File: config.mk
export PLATFORM = ihp-sg13g2
export DESIGN_NAME = writeback_unit
export DESIGN_NICKNAME = d
export VERILOG_FILES = /design/src/rtl/writeback_unit_pkg.sv /design/src/rtl/writeback_unit_queue.sv /design/src/rtl/writeback_unit.sv
export SDC_FILE = /design/constraint.sdc
export NUM_CORES = 1
export LEC_CHECK = 0
export BUFFER_PORTS_ARGS = -buffer_cell sg13g2_buf_1
export CAP_MARGIN = 40
export CORE_UTILIZATION = 55
export DETAILED_ROUTE_END_ITERATION = 8
export PLACE_DENSITY = 0.92
export SLEW_MARGIN = 0
export SYNTH_ARGS = -nofsm -noshare
export SYNTH_HDL_FRONTEND = slang
export SYNTH_SLANG_ARGS = --single-unit
File: constraint.sdc
create_clock -name clk -period 3.83 [get_ports clk]
set_input_delay 0.5745 -clock clk [delete_from_list [all_inputs] [get_ports clk]]
set_output_delay 0.5745 -clock clk [all_outputs]
set_load 0.05 [all_outputs]
File: src/rtl/writeback_unit_pkg.sv
// Shared opcode/funct3 constants, the writeback entry type and the load
// extraction helper used by the writeback stage.
package wb_pkg;

  localparam int XLEN_MAX = 64;

  localparam logic [6:0] OP_LOAD   = 7'b0000011;
  localparam logic [6:0] OP_STORE  = 7'b0100011;
  localparam logic [6:0] OP_BRANCH = 7'b1100011;
  localparam logic [6:0] OP_JAL    = 7'b1101111;
  localparam logic [6:0] OP_JALR   = 7'b1100111;

  localparam logic [2:0] F3_LB  = 3'd0;
  localparam logic [2:0] F3_LH  = 3'd1;
  localparam logic [2:0] F3_LW  = 3'd2;
  localparam logic [2:0] F3_LD  = 3'd3;
  localparam logic [2:0] F3_LBU = 3'd4;
  localparam logic [2:0] F3_LHU = 3'd5;
  localparam logic [2:0] F3_LWU = 3'd6;

  typedef struct packed {
    logic                we;
    logic [4:0]          addr;
    logic [XLEN_MAX-1:0] data;
  } wb_entry_t;

  typedef struct packed {
    logic                ok;
    logic [XLEN_MAX-1:0] data;
  } ld_res_t;

  // Result is always extended to 64 bits; callers truncate to their XLEN.
  function automatic ld_res_t load_extend(input logic [2:0]  funct3,
                                          input logic [2:0]  lane,
                                          input logic [63:0] word,
                                          input logic        is64);
    logic [63:0] sh;
    ld_res_t     r;
    sh     = word >> {lane, 3'b000};
    r.ok   = 1'b1;
    r.data = '0;
    case (funct3)
      F3_LB:  r.data = {{56{sh[7]}}, sh[7:0]};
      F3_LH:  r.data = {{48{sh[15]}}, sh[15:0]};
      F3_LW:  r.data = {{32{sh[31]}}, sh[31:0]};
      F3_LBU: r.data = {56'd0, sh[7:0]};
      F3_LHU: r.data = {48'd0, sh[15:0]};
      F3_LWU: begin
        r.ok   = is64;
        r.data = {32'd0, sh[31:0]};
      end
      F3_LD: begin
        r.ok   = is64;
        r.data = sh;
      end
      default: r.ok = 1'b0;
    endcase
    return r;
  endfunction

endpackage

File: src/rtl/writeback_unit_queue.sv
// Generic synchronous FIFO with age-ordered read-out of every slot so the
// parent can search pending entries.
module wb_queue #(
  parameter int DEPTH = 2,
  parameter int W     = 38
) (
  input  logic                      clk,
  input  logic                      rst,
  input  logic                      push_i,
  input  logic [W-1:0]              din_i,
  input  logic                      pop_i,
  output logic                      full_o,
  output logic                      empty_o,
  output logic [W-1:0]              head_o,
  output logic [DEPTH-1:0][W-1:0]   ent_o,
  output logic [DEPTH-1:0]          vld_o
);

  localparam int PW = (DEPTH > 1) ? $clog2(DEPTH) : 1;
  localparam int CW = $clog2(DEPTH + 1);

  logic [W-1:0]  mem_q [DEPTH];
  logic [PW-1:0] rd_q, rd_d, wr_q, wr_d;
  logic [CW-1:0] cnt_q, cnt_d;

  function automatic logic [PW-1:0] nxt(input logic [PW-1:0] p);
    return (p == PW'(DEPTH - 1)) ? '0 : p + PW'(1);
  endfunction

  always_comb begin
    rd_d  = rd_q;
    wr_d  = wr_q;
    cnt_d = cnt_q + CW'(push_i) - CW'(pop_i);
    if (push_i) wr_d = nxt(wr_q);
    if (pop_i)  rd_d = nxt(rd_q);
  end

  always_ff @(posedge clk) begin
    if (rst) begin
      rd_q  <= '0;
      wr_q  <= '0;
      cnt_q <= '0;
    end else begin
      rd_q  <= rd_d;
      wr_q  <= wr_d;
      cnt_q <= cnt_d;
    end
  end

  always_ff @(posedge clk) begin
    if (push_i) mem_q[wr_q] <= din_i;
  end

  assign full_o  = (cnt_q == CW'(DEPTH));
  assign empty_o = (cnt_q == '0);
  assign head_o  = mem_q[rd_q];

  // Slot i of the read-out is the i-th oldest entry.
  always_comb begin
    for (int i = 0; i < DEPTH; i++) begin
      int sum;
      sum = int'(rd_q) + i;
      if (sum >= DEPTH) sum = sum - DEPTH;
      ent_o[i] = mem_q[PW'(sum)];
      vld_o[i] = (CW'(i) < cnt_q);
    end
  end

endmodule

File: src/rtl/writeback_unit.sv
// RISC-V writeback stage: forms the register-file write for each instruction,
// queues it, drains it with handshakes and offers forwarding over pending writes.
module writeback_unit
  import wb_pkg::*;
#(
  parameter int XLEN    = 32,
  parameter int DEPTH   = 2,
  parameter int PC_STEP = 1,
  parameter int COUNT_W = 16
) (
  input  logic               clk,
  input  logic               rst,
  input  logic               in_valid,
  output logic               in_ready,
  input  logic [31:0]        in_ir,
  input  logic [XLEN-1:0]    in_pc,
  input  logic [XLEN-1:0]    in_alu,
  input  logic [XLEN-1:0]    in_mem,
  output logic               rf_we,
  output logic [4:0]         rf_addr,
  output logic [XLEN-1:0]    rf_data,
  input  logic               rf_ready,
  input  logic [4:0]         lk_addr,
  output logic               lk_hit,
  output logic [XLEN-1:0]    lk_data,
  output logic [COUNT_W-1:0] retired,
  output logic               ld_err
);

  localparam int EW = XLEN + 6;

  logic [6:0]          opcode;
  logic [4:0]          rd;
  logic [2:0]          funct3;
  logic [2:0]          lane;
  logic [63:0]         mem64;
  logic [XLEN-1:0]     link;
  ld_res_t             ld_r;
  wb_entry_t           ent_d;
  logic                ld_bad;

  logic                push, pop, q_full, q_empty;
  logic [EW-1:0]       push_data, head;
  logic [DEPTH-1:0][EW-1:0] ents;
  logic [DEPTH-1:0]    ent_vld;
  logic                head_we;

  logic [COUNT_W-1:0]  retired_q, retired_d;
  logic                ld_err_q, ld_err_d;

  logic                unused_bits;

  assign opcode = in_ir[6:0];
  assign rd     = in_ir[11:7];
  assign funct3 = in_ir[14:12];
  assign lane   = (XLEN == 64) ? in_alu[2:0] : {1'b0, in_alu[1:0]};
  assign mem64  = 64'(in_mem);
  assign link   = in_pc + XLEN'(PC_STEP);
  assign ld_r   = load_extend(funct3, lane, mem64, XLEN == 64);

  always_comb begin
    ent_d.we   = 1'b1;
    ent_d.addr = rd;
    ent_d.data = 64'(in_alu);
    ld_bad     = 1'b0;
    case (opcode)
      OP_STORE, OP_BRANCH: begin
        ent_d.we   = 1'b0;
        ent_d.addr = 5'd0;
      end
      OP_JAL, OP_JALR: ent_d.data = 64'(link);
      OP_LOAD: begin
        ent_d.data = 64'(XLEN'(ld_r.data));
        ld_bad     = !ld_r.ok;
      end
      default: ;
    endcase
    if (rd == 5'd0 || ld_bad) ent_d.we = 1'b0;
  end

  assign unused_bits = ^{in_ir[31:15], ent_d.data, ld_r.data};
  assign push_data   = {ent_d.we, ent_d.addr, ent_d.data[XLEN-1:0]};

  // Input is gated only by occupancy so in_ready never depends on rf_ready.
  assign in_ready = !q_full && !rst;
  assign push     = in_valid && in_ready;
  assign head_we  = head[EW-1];
  assign pop      = !q_empty && (rf_ready || !head_we);

  wb_queue #(
    .DEPTH (DEPTH),
    .W     (EW)
  ) u_queue (
    .clk     (clk),
    .rst     (rst),
    .push_i  (push),
    .din_i   (push_data),
    .pop_i   (pop),
    .full_o  (q_full),
    .empty_o (q_empty),
    .head_o  (head),
    .ent_o   (ents),
    .vld_o   (ent_vld)
  );

  assign rf_we   = !q_empty && head_we;
  assign rf_addr = q_empty ? 5'd0 : head[EW-2 -: 5];
  assign rf_data = q_empty ? '0 : head[XLEN-1:0];

  // Oldest to youngest, so a later match overrides an earlier one.
  always_comb begin
    lk_hit  = 1'b0;
    lk_data = '0;
    for (int i = 0; i < DEPTH; i++) begin
      if (ent_vld[i] && ents[i][EW-1] && (ents[i][EW-2 -: 5] == lk_addr) &&
          (lk_addr != 5'd0)) begin
        lk_hit  = 1'b1;
        lk_data = ents[i][XLEN-1:0];
      end
    end
  end

  always_comb begin
    retired_d = retired_q + COUNT_W'(pop);
    ld_err_d  = ld_err_q || (push && ld_bad);
  end

  always_ff @(posedge clk) begin
    if (rst) begin
      retired_q <= '0;
      ld_err_q  <= 1'b0;
    end else begin
      retired_q <= retired_d;
      ld_err_q  <= ld_err_d;
    end
  end

  assign retired = retired_q;
  assign ld_err  = ld_err_q;

endmodule

File: ihp-sg13g2_excerpts/config.mk
# From ihp-sg13g2/config.mk (excerpt)
# A value set with ?= is a default, which the design's own settings replace.
export DONT_USE_CELLS += \
sg13g2_lgcp_1 \
sg13g2_sighold \
sg13g2_slgcp_1 \
sg13g2_dfrbp_2
export MIN_ROUTING_LAYER    ?= Metal2
export MAX_ROUTING_LAYER    ?= Metal5
File: ihp-sg13g2_excerpts/tech.lef
# From ihp-sg13g2/lef/sg13g2_tech.lef (excerpt)
LAYER Metal1
  TYPE ROUTING ;
  DIRECTION HORIZONTAL ;
  PITCH 0.42 ;
  WIDTH 0.16 ;
END Metal1
LAYER Metal2
  TYPE ROUTING ;
  DIRECTION VERTICAL ;
  PITCH 0.48 ;
  WIDTH 0.20 ;
END Metal2
LAYER Metal3
  TYPE ROUTING ;
  DIRECTION HORIZONTAL ;
  PITCH 0.42 ;
  WIDTH 0.20 ;
END Metal3
LAYER Metal4
  TYPE ROUTING ;
  DIRECTION VERTICAL ;
  PITCH 0.48 ;
  WIDTH 0.20 ;
END Metal4
LAYER Metal5
  TYPE ROUTING ;
  DIRECTION HORIZONTAL ;
  PITCH 0.42 ;
  WIDTH 0.20 ;
END Metal5
# From ihp-sg13g2/lef/sg13g2_stdcell.lef (excerpt)
SITE CoreSite
  CLASS CORE ;
  SIZE 0.48 BY 3.78 ;
END CoreSite
File: ihp-sg13g2_excerpts/setRC.tcl
# From ihp-sg13g2/setRC.tcl (excerpt)
# kohm/um and pF/um, for estimates until the routed wires are extracted.
set_layer_rc -layer Metal2 -resistance 2.53519E-03 -capacitance 1.69121E-04
set_layer_rc -layer Metal3 -resistance 1.54329E-03 -capacitance 1.82832E-04
set_layer_rc -layer Metal4 -resistance 6.31424E-04 -capacitance 1.66454E-04
set_layer_rc -layer Metal5 -resistance 6.84051E-04 -capacitance 8.57431E-05
set_wire_rc -signal -resistance 2.07259E-03 -capacitance 1.73072E-04
set_wire_rc -clock -resistance 2.48603E-03 -capacitance 1.44812E-04
File: ihp-sg13g2_excerpts/cells.lib
/* Parts of the Liberty data used for synthesis and timing (excerpt, values as in the source).
   Cells: for some kinds of gate, the type with the most instances after synthesis (run 1). It also
   covers part of the worst setup path after synthesis (run 1). Delay tables are given for some arcs
   of that path, cut to the rows and columns near its slews and loads. Where several tables fit an
   arc's edges, the slowest sets its delay; tables that set no delay on this path are left out.
   Further tables are examples, with their first few index points only. Everything else is left out.
   */
/* ihp-sg13g2/lib/sg13g2_stdcell_typ_1p20V_25C.lib */
library (sg13g2_stdcell_typ_1p20V_25C) {
  delay_model : table_lookup;
  capacitive_load_unit (1,pf);
  leakage_power_unit : "1pW";
  time_unit : "1ns";
  voltage_unit : "1V";
  nom_temperature : 25;
  nom_voltage : 1.2;
  operating_conditions (sg13g2_stdcell_typ_1p20V_25C) {
    process : 1;
    temperature : 25;
    voltage : 1.2;
  }
  lu_table_template (TIMING_DELAY_7x7ds1) {
    variable_1 : input_net_transition;
    variable_2 : total_output_net_capacitance;
  }
  power_lut_template (passive_POWER_7x1ds1) {
    variable_1 : input_transition_time;
  }
  cell (sg13g2_a21oi_1) {
    area : 9.072;
    cell_leakage_power : 114.477;
    pin (Y) {
      direction : "output";
      function : "!((A1*A2)+B1)";
      max_capacitance : 0.3;
    }
    pin (A1) {
      direction : "input";
      capacitance : 0.00301392;
    }
    pin (A2) {
      direction : "input";
      capacitance : 0.00304949;
    }
    pin (B1) {
      direction : "input";
      capacitance : 0.00287829;
    }
  }
  cell (sg13g2_a22oi_1) {
    area : 10.8486;
    pin (Y) {
      direction : "output";
      function : "!((A1*A2)+(B1*B2))";
      max_capacitance : 0.3;
      timing () {
        related_pin : "A2";
        timing_sense : negative_unate;
        timing_type : combinational;
        when : "(A1 * B1)";
        cell_fall (TIMING_DELAY_7x7ds1) {
          index_1 ("0.0186, 0.0966");
          index_2 ("0.001, 0.0234");
          values ( \
            "0.0483823, 0.143352", \
            "0.0785711, 0.180684" \
          );
        }
      }
    }
    pin (A1) {
      direction : "input";
      capacitance : 0.00310361;
    }
    pin (A2) {
      direction : "input";
      capacitance : 0.00309569;
    }
    pin (B1) {
      direction : "input";
      capacitance : 0.00303787;
    }
    pin (B2) {
      direction : "input";
      capacitance : 0.00301539;
    }
  }
  cell (sg13g2_dfrbpq_1) {
    area : 48.9888;
    cell_leakage_power : 510.516;
    pin (Q) {
      direction : "output";
      function : "IQ";
      max_capacitance : 0.3;
      timing () {
        related_pin : "CLK";
        timing_sense : non_unate;
        timing_type : rising_edge;
        cell_fall (TIMING_DELAY_7x7ds1) {
          index_1 ("0.0186, 0.0966, 0.174");
          index_2 ("0.001, 0.0234");
          values ( \
            "0.154285, 0.209118", \
            "0.191894, 0.246853", \
            "0.217177, 0.272107" \
          );
        }
      }
    }
    pin (CLK) {
      direction : "input";
      capacitance : 0.00276968;
      internal_power () {
        rise_power (passive_POWER_7x1ds1) {
          index_1 ("0.0186, 0.0966, 0.174");
          values ( \
            "0.0110468, 0.0106605, 0.0106869" \
          );
        }
      }
    }
    pin (D) {
      direction : "input";
      capacitance : 0.00141962;
    }
    pin (RESET_B) {
      direction : "input";
      capacitance : 0.00508666;
    }
    ff (IQ,IQN) {
      clear : "RESET_B'";
      clocked_on : "CLK";
      next_state : "D";
    }
  }
  cell (sg13g2_inv_1) {
    area : 5.4432;
    pin (Y) {
      direction : "output";
      function : "!(A)";
      max_capacitance : 0.3;
      timing () {
        related_pin : "A";
        timing_sense : negative_unate;
        timing_type : combinational;
        cell_rise (TIMING_DELAY_7x7ds1) {
          index_1 ("0.0186, 0.0966");
          index_2 ("0.039, 0.0648, 0.108");
          values ( \
            "0.128137, 0.199515, 0.318905", \
            "0.172342, 0.243951, 0.363448" \
          );
        }
      }
    }
    pin (A) {
      direction : "input";
      capacitance : 0.00286745;
    }
  }
  cell (sg13g2_mux2_1) {
    area : 18.144;
    cell_leakage_power : 246.339;
    pin (X) {
      direction : "output";
      function : "(!S*A0)+(S*A1)";
      max_capacitance : 0.3;
    }
    pin (A0) {
      direction : "input";
      capacitance : 0.00278055;
    }
    pin (A1) {
      direction : "input";
      capacitance : 0.00288461;
    }
    pin (S) {
      direction : "input";
      capacitance : 0.00505031;
    }
  }
  cell (sg13g2_nand2_1) {
    area : 7.2576;
    cell_leakage_power : 81.2456;
    pin (Y) {
      direction : "output";
      function : "!(A*B)";
      max_capacitance : 0.3;
    }
    pin (A) {
      direction : "input";
      capacitance : 0.00288593;
    }
    pin (B) {
      direction : "input";
      capacitance : 0.00297812;
    }
  }
  cell (sg13g2_nor2b_1) {
    area : 9.072;
    pin (Y) {
      direction : "output";
      function : "!(A+!B_N)";
      max_capacitance : 0.3;
      timing () {
        related_pin : "B_N";
        timing_sense : positive_unate;
        timing_type : combinational;
        cell_rise (TIMING_DELAY_7x7ds1) {
          index_1 ("0.0186, 0.0966");
          index_2 ("0.039, 0.0648, 0.108");
          values ( \
            "0.292994, 0.441362, 0.689935", \
            "0.327056, 0.475574, 0.724119" \
          );
        }
      }
    }
    pin (A) {
      direction : "input";
      capacitance : 0.00292348;
    }
    pin (B_N) {
      direction : "input";
      capacitance : 0.00226593;
    }
  }
  cell (sg13g2_o21ai_1) {
    area : 9.072;
    cell_leakage_power : 126.64;
    pin (Y) {
      direction : "output";
      function : "!((A1+A2)*B1)";
      max_capacitance : 0.3;
    }
    pin (A1) {
      direction : "input";
      capacitance : 0.00337155;
    }
    pin (A2) {
      direction : "input";
      capacitance : 0.0033406;
    }
    pin (B1) {
      direction : "input";
      capacitance : 0.00320963;
    }
  }
}
# The excerpt's cells in the synthesized netlist (run 1)

Cells by type:

| cell                          | count | total area (µm²) |
|---|---|---|
| nand2_1                       | 119   | 863.7 |
| dfrbpq_1                      | 98    | 4800.9 |
| a21oi_1                       | 67    | 607.8 |
| o21ai_1                       | 66    | 598.8 |
| a22oi_1                       | 63    | 683.5 |
| mux2_1                        | 56    | 1016.1 |
| inv_1                         | 42    | 228.6 |
| nor2b_1                       | 19    | 172.4 |
| types not in the excerpt (26) | 334   | 3465.5 |
| total                         | 864   | 12437.1 |

# Worst setup path after synthesis (run 1), arc by arc

Ideal clock, no wire load.

Path type: reg-to-output
Launch clock arrival: 0.0000 ns

Arcs:

| cell     | arc      | edge in and out | slew at the input (ns) | load (pF) | arc delay (ns) |
|---|---|---|---|---|---|
| dfrbpq_1 | CLK to Q | rise to fall    | 0.0000                 | 0.0168    | 0.1839 |
| buf_16   | A to X   | fall to fall    | 0.0597                 | 0.0382    | 0.0893 |
| mux2_1   | S to X   | fall to rise    | 0.0244                 | 0.0046    | 0.1292 |
| nor2b_1  | B_N to Y | rise to rise    | 0.0387                 | 0.0560    | 0.3997 |
| nand3_1  | A to Y   | rise to fall    | 0.4699                 | 0.0060    | 0.1738 |
| nor3_1   | C to Y   | fall to rise    | 0.1413                 | 0.0028    | 0.1068 |
| mux2_1   | A0 to X  | rise to rise    | 0.0943                 | 0.0027    | 0.1169 |
| buf_2    | A to X   | rise to rise    | 0.0322                 | 0.0179    | 0.0885 |
| buf_4    | A to X   | rise to rise    | 0.0482                 | 0.0315    | 0.1117 |
| a22oi_1  | A2 to Y  | rise to fall    | 0.0490                 | 0.0028    | 0.0681 |
| inv_1    | A to Y   | fall to rise    | 0.0482                 | 0.0500    | 0.1754 |

Arrival time: 1.6432 ns
Required time: 3.2555 ns
Setup slack: 1.6123 ns

==> results of run 1 <==
## power groups by stage
stage	Sequential [uW]	Combinational, uW	Clock [uW]
2_1_floorplan	1710	437	0
3_3_place_gp	1740	547	0
3_5_place_dp	1750	566	0
4_1_cts	1740	571	958
5_1_grt	1760	629	996
6_report	1740	577	945
## tightest hold or removal path, cell delays in order, from the launching register on
cell and delay (ns):
dfrbpq_1 0.18, a21oi_1 0.05, nor2_1 0.03
## cell families after synthesis
family	share of synthesized area, %
multiplexers	8.476
AND/OR/NAND/NOR	22.80
AO/OA/AOI/OAI	16.57
other	0.05835
buffers and inverters	6.842
flip-flops	38.60
XOR/XNOR	6.652
## final cells by class
type / instances / area [um^2] / share of cell area (%)
multi-input combinational: 651 / 6780 / 44.13
sequential: 98 / 4801 / 31.25
timing repair buffer: 278 / 2018 / 13.13
clock buffer: 17 / 749.3 / 4.877
tie: 98 / 711.2 / 4.629
inverter: 42 / 228.6 / 1.488
clock inverter: 14 / 76.20 / 0.4960
## worst max path at each step
| stage | endpoint | from | cells after the start |
|---|---|---|---|
| finish | lk_data[12] | u_queue.rd_q | 12 |
| detailed placement | lk_data[12] | lk_addr[0] | 12 |
| global route | lk_data[20] | u_queue.rd_q | 12 |
| floorplan | lk_data[24] | flip-flop | 10 |
| global placement | lk_data[9] | lk_addr[3] | 12 |
| CTS | lk_data[12] | u_queue.rd_q | 12 |
## cell usage after synthesis (all sizes together) (7+ instances only)
cell,count
a21oi,67
a221oi,10
a22oi,63
and2,17
and3,7
buf,72
dfrbpq,98
inv,42
mux2,56
nand2,119
nand2b,37
nand3,28
nand4,19
nor2,56
nor2b,19
nor4,7
o21ai,66
xnor2,39
xor2,18
## registers in the layout, indices dropped and copies added, names as in the netlist, named ones only
register	cells
u_queue.mem_q	76
retired	16
u_queue.cnt_q	2
ld_err	1
u_queue.rd_q	1
u_queue.wr_q	1
## metrics by stage
stage | utilization (%) | std cells | setup WS [ns]
after floorplan | - | 961 | 1.612
after global placement | 65.85 | 1167 | 1.048
after detailed placement | 65.85 | 1167 | 0.9872
after CTS | 69.59 | 1198 | 0.7150
after global routing | 69.59 | 1198 | 0.5180
final | 69.59 | 1198 | 0.7144
## per-layer routing
| metal | vias to the layer above | GRT usage (%) |
|---|---|---|
| Metal1 | 3622 | - |
| Metal5 | - | 0 |
| Metal3 | 293 | 18.26 |
| Metal2 | 3235 | 30.04 |
| Metal4 | 8 | 0.5614 |
==> flow_summary.ini, run 1 <==
[logic_synthesis]
netlist_instances = 864
synth_top_area_cells = dfrbpq_1 (39%), mux2_1 (8.2%), nand2_1 (6.9%)
syn_avg_cell_area_um2 = 14.40
ys_dominant_reg_cell = dfrbpq_1
synth_largest_area_cell = dfrbpq_1
synth.yosys.warnings = 1
synth_area_um2 = 12440
number_of_different_library_cells_in_the_post_synthesis_netlist = 34
synth_seq_area_share_pct = 38.60
ys_ff_latch = 98
yosys.area.top_type_share_pct = 38.60

[power]
power.ir.vdd_worst_mv = 2.862
power.share.clock_pct = 29.0
total_switching_power_uw = 768.4
cellInternalPower_uw = 2492
p_seq_share_pct = 53.3
power_leakage_uw = 0.5012
total_power_uw = 3261
power.share.switching_pct = 23.56
combPwrFrac_pct = 17.7
power_per_cell_area_nw_per_um2 = 212.2

[worst_setup_path]
rr_endpoint = u_queue.mem_q[0][12]
critical_path_required_ns = 3.26
max_stage_delay_ns = 0.25
cp.arrival_ns = 2.54
timing.critical_path.buf_inv = 6
standard_cell_with_the_maximum_stage_delay_on_the_critical_path = mux2_1
regToRegStartpoint = u_queue.cnt_q[0]
critical-path-top-delay-family = buffers and inverters
timing.critical_path.mode_cell = buf_1
setup.worst_path.start_class = flip-flop
crit_path_end_kind = primary output
r2r_slack_ns = 2.11
cp_cell_sequence = buf_1 > mux2_1 > xnor2_1 > nand4_1 > nor3_1 > mux2_1 > buf_1 > buf_1 > buf_1 > a22oi_1 > inv_1 > buf_1
worst-setup-path-type = reg -> out
reg2regPathDepth = 7
timing.critical_path.fanout_max = 8

[clocking]
cts_tree = done
cts.htree.levels = 4
cts-resized-gates = 0
cts.sink_count = 98
cts_max_path_buffers = 2
cts_made_buffers = 17
clock-root-buffer = buf_8
clk_latency_ns = 0.30
clk_pin_slew_worst_setup_hold_paths_ns = 0.03
cts_hold_buffers = 0
cts_setup_buffers = 0

[floorplan]
die_w_um = 185.4
die_area_um2 = 34370
floorplan.tapcells = 0
die_height_um = 185.4
initial_core_util_pct = 56.34
placeable_core_region_um2 = 22080
total_number_of_placement_rows = 39
ios = 226

[grt]
aggregate_global_routing_overflow = 0
number_of_antenna_violations_at_the_first_check_in_global_routing = 0
global_route.usage.total_pct = 11.90
grt_pass1_vias = 7006
grt_max_degree = 17
grt_first_pass_wirelength_mm = 46.57

[hold_path]
worstHoldPathCells = 2
holdPathEnd = ld_err
hold_path.startpoint = ld_err
hp-class = reg -> reg

[outcome]
violations = fanout limit
run_status = finished, violations left

[timing]
post-route-period-util_pct = 81.35
final-setup-viol-count = 0
setup-tns-final_ns = 0
transition_time_at_the_pin_with_the_least_slew_margin_ns = 0.5026
final-hold-violation-count = 0
whs_ns = 0.2933
relSlewSlack_pct = 79.95
max_freq_ghz = 0.3210
slew_violations = 0
drv_fanout = 1
final.min_clock_period_ns = 3.116
rsz0062_at_grt = false
timing.clock.skew_ns = 0.008218

[placed_design]
number_of_i_o_port_buffers = 208
routabilityCongestion = 0.6203
placed_cell_area_um2 = 14540
dpl_wire_length_mm = 25.62

[routing]
metal4WireLength_mm = 1.887
antenna_left = 0
viasPerCell = 5.975
detailedRoute.firstIterationViolations = 526
highest-signal-layer = Metal5
detailedRoute.firstPassIterationCount = 5
route.detailed.wl_per_inst_um = 25.67
wirelength_metal2_mm = 15.40
metal3WireLength_mm = 13.45
wirelength_mm = 30.75
route.detailed.drc = 0
dr_total_vias = 7158

[cells_and_area]
design.final.nets = 1323
antenna_cells_inserted = 0
post-route-cell-area_um2 = 15360
post_route_cells_drive_above_1_share_pct = 1.836
most_used_cells_in_the_layout_excluding_fill_and_tap_cells = buf_1 (278), nand2_1 (119), dfrbpq_1 (98), tiehi (98), a21oi_1 (67)
synth_to_layout_area_growth_pct = 23.51
filler_cell_count_in_the_final_layout = 1093
final_common_cell = buf_1

[flow_run]
max_cap_viol_count = 0
Power figures use the tool's default switching activity.
==> run 2: changes to the inputs <==
--- a/config.mk
+++ b/config.mk
@@ -5,11 +5,12 @@
 export SDC_FILE = /design/constraint.sdc
 export NUM_CORES = 1
 export LEC_CHECK = 0
+export ABC_AREA = 1
 export BUFFER_PORTS_ARGS = -buffer_cell sg13g2_buf_1
 export CAP_MARGIN = 40
 export CORE_UTILIZATION = 55
 export DETAILED_ROUTE_END_ITERATION = 8
-export PLACE_DENSITY = 0.92
+export PLACE_DENSITY = 0.91
 export SLEW_MARGIN = 0
 export SYNTH_ARGS = -nofsm -noshare
 export SYNTH_HDL_FRONTEND = slang
==> constraint.sdc (replaced) <==
create_clock -name clk -period 2.9 [get_ports clk]
set_input_delay 0.435 -clock clk [delete_from_list [all_inputs] [get_ports clk]]
set_output_delay 0.435 -clock clk [all_outputs]
set_load 0.05 [all_outputs]
==> run 2 against run 1 <==
  * The run still ends with fanout limit unresolved
  * Combinational power increased by 30%
  * Hold slack improved by 0.016 ns
  * Wire length increased by 11%
  * Sequential share of layout area decreased by 2.1 points
  * First-iteration DRC count increased by 11%
  * Largest cell class unchanged
==> flow_summary.ini, run 2 <==
[outcome]
run_status = finished, violations left
violations = fanout limit

[logic_synthesis]
synth.yosys.warnings = 1
netlist_instances = 1067
synth_comb_area_leader = simple AND/OR/NAND/NOR gates
synth_area_um2 = 13060
number_of_different_library_cells_in_the_post_synthesis_netlist = 31
yosysMostFrequentCell = o21ai_1
yosys.area.top_type_share_pct = 36.76
synth_compound_area_share_pct = 19.86
post_synth_xor_area_fraction_pct = 1.556
ys_ff_latch = 98
synth_largest_area_cell = dfrbpq_1
synth_top_area_cells = dfrbpq_1 (37%), o21ai_1 (13%), nand2_1 (9.9%)
synthMuxAreaShare_pct = 1.945
syn_avg_cell_area_um2 = 12.24
synth.top_cells.by_count = o21ai_1 (192), nand2_1 (178), nor2_1 (121)
yosys.area_share.simple_pct = 29.96
ys_dominant_reg_cell = dfrbpq_1
synth_seq_area_share_pct = 36.76

[worst_setup_path]
r2r_slack_ns = 0.29
endpoint = lk_data[13]
timing.critical_path.fanout_max = 8
crit_path_end_kind = primary output
cp.arrival_ns = 2.27
reg2regPathDepth = 34
critical_path_required_ns = 2.47
rr_endpoint = retired[15]
worst-setup-path-type = reg -> out
setup.worst_path.start_class = flip-flop

[floorplan]
total_number_of_placement_rows = 40
initial_core_util_pct = 56.23
ios = 226
die_w_um = 189.1
placeable_core_region_um2 = 23220
floorplan.tapcells = 0
die_height_um = 189.1
die_area_um2 = 35760

[routing]
antenna_left = 0
detailedRoute.firstIterationViolations = 583
route.detailed.drc = 0
viasPerCell = 5.793
dr_total_vias = 8336
wirelength_mm = 34.09
route.detailed.wl_per_inst_um = 23.69
detailedRoute.firstPassIterationCount = 5

[clocking]
cts_hold_buffers = 0
cts.sink_count = 98
clk_latency_ns = 0.30
clock-root-buffer = buf_8
cts_tree = done
cts_max_path_buffers = 2
cts_made_buffers = 17
cts.htree.levels = 4
clk_pin_slew_worst_setup_hold_paths_ns = 0.03

[timing]
transition_time_at_the_pin_with_the_least_slew_margin_ns = 0.3421
timing.clock.skew_ns = 0.01134
rsz0062_at_grt = false
setup_ws_ns = 0.1993
post-route-period-util_pct = 93.13
drv_fanout = 1
final-hold-violation-count = 0
final-setup-viol-count = 0
max_freq_ghz = 0.3703
slew_violations = 0
final.min_clock_period_ns = 2.701
whs_ns = 0.3095
relSlewSlack_pct = 86.36

[cells_and_area]
most_used_cells_in_the_layout_excluding_fill_and_tap_cells = buf_1 (301), o21ai_1 (192), nand2_1 (178)
post_route_cells_drive_above_1_share_pct = 3.614
final_common_cell = buf_1
largest_register_ffs = 76
post-route-cell-area_um2 = 16490
filler_cell_count_in_the_final_layout = 1137
regMostFlops = u_queue.mem_q
register_area_um2 = 4803
design.final.nets = 1564
antenna_cells_inserted = 0
synth_to_layout_area_growth_pct = 26.24
multi_input_comb_area_um2 = 6967
post_layout_nonfiller_instances = 1439

[grt]
number_of_antenna_violations_at_the_first_check_in_global_routing = 0
grt_pass1_vias = 7867
global_route.usage.total_pct = 12.65
grt_first_pass_wirelength_mm = 52.16
grt_max_degree = 17
aggregate_global_routing_overflow = 0

[power]
power_per_cell_area_nw_per_um2 = 254.3
p_seq_share_pct = 52.3
cellInternalPower_uw = 3214
power.share.clock_pct = 29.9
power.ir.vdd_worst_mv = 11.17
combPwrFrac_pct = 17.8
total_switching_power_uw = 978.5
power_leakage_uw = 0.5157
power.share.switching_pct = 23.34

[flow_run]
max_cap_viol_count = 0

[placed_design]
numPlacedInstances = 1406
number_of_i_o_port_buffers = 208
placed_cell_area_um2 = 15630
routabilityCongestion = 0.6131
preCtsSetupSlack_ns = -0.01028
dpl_wire_length_mm = 27.70

[hold_path]
hp-class = reg -> reg
run 2: power groups by stage:
stage / Sequential, uW / Clock [uW] / Combinational (uW)
after floorplan: 2180 / 0 / 518
after global placement: 2190 / 0 / 685
after detailed placement: 2200 / 0 / 714
after CTS: 2190 / 1260 / 732
after global routing: 2210 / 1320 / 826
final: 2190 / 1250 / 748
run 2: worst max-delay path, stage by stage, from the launching register on:
cell and delay, ns:
dfrbpq_2 0.24, buf_1 0.16, buf_1 0.19, buf_1 0.17, buf_1 0.18, buf_1 0.18
buf_1 0.20, buf_1 0.20, nand2_1 0.10, o21ai_1 0.06, nand3b_1 0.10, o21ai_1 0.09
buf_8 0.11
run 2: kinds of logic after synthesis:
| kind of cell | Yosys count |
|---|---|
| AND/OR/NAND/NOR | 473 |
| AO/OA/AOI/OAI | 278 |
| buffers and inverters | 189 |
| flip-flops | 98 |
| XOR/XNOR | 14 |
| multiplexers | 14 |
| other | 1 |
run 2: per-layer routing:
metal   wire, um  GRT usage, %  up-vias
Metal1         -             -     4219
Metal2     16370         31.50     3717
Metal3     15260         19.77      398
Metal4      2454        0.6995        2
Metal5         5             0        -
run 2: per-stage QoR:
step                total power (uW)  setup TNS [ns]  utilization, %
global route                    4349               0           70.99
finish                          4193               0           70.99
floorplan                       2695               0               -
detailed placement              2915        -0.01046           67.32
CTS                             4186               0           70.88
global placement                2875               0           67.32
run 2: layout make-up:
type	instances	area share [%]
Tie cell	98	4.314
Multi-Input combinational cell	779	42.26
Clock inverter	14	0.4622
Inverter	115	3.841
Sequential cell	98	29.13
Clock buffer	17	4.545
Timing Repair Buffer	318	15.45
run 2: repair_timing:
action / 4_1_cts / 5_1_grt
setup buffers: 0 / 2
resized for setup: 0 / 2
endpoints found under the setup margin: 0 / 35
run 2: how the worst min path moves through the flow:
stage                              from  slack (ns)  cells after the start                  end
floorplan           u_queue.mem_q[1][0]        0.28                      2  u_queue.mem_q[1][0]
global placement                 ld_err        0.29                      2               ld_err
detailed placement  u_queue.mem_q[1][0]        0.30                      2  u_queue.mem_q[1][0]
CTS                 u_queue.mem_q[1][0]        0.31                      2  u_queue.mem_q[1][0]
global route                     ld_err        0.33                      2               ld_err
finish              u_queue.mem_q[1][0]        0.31                      2  u_queue.mem_q[1][0]
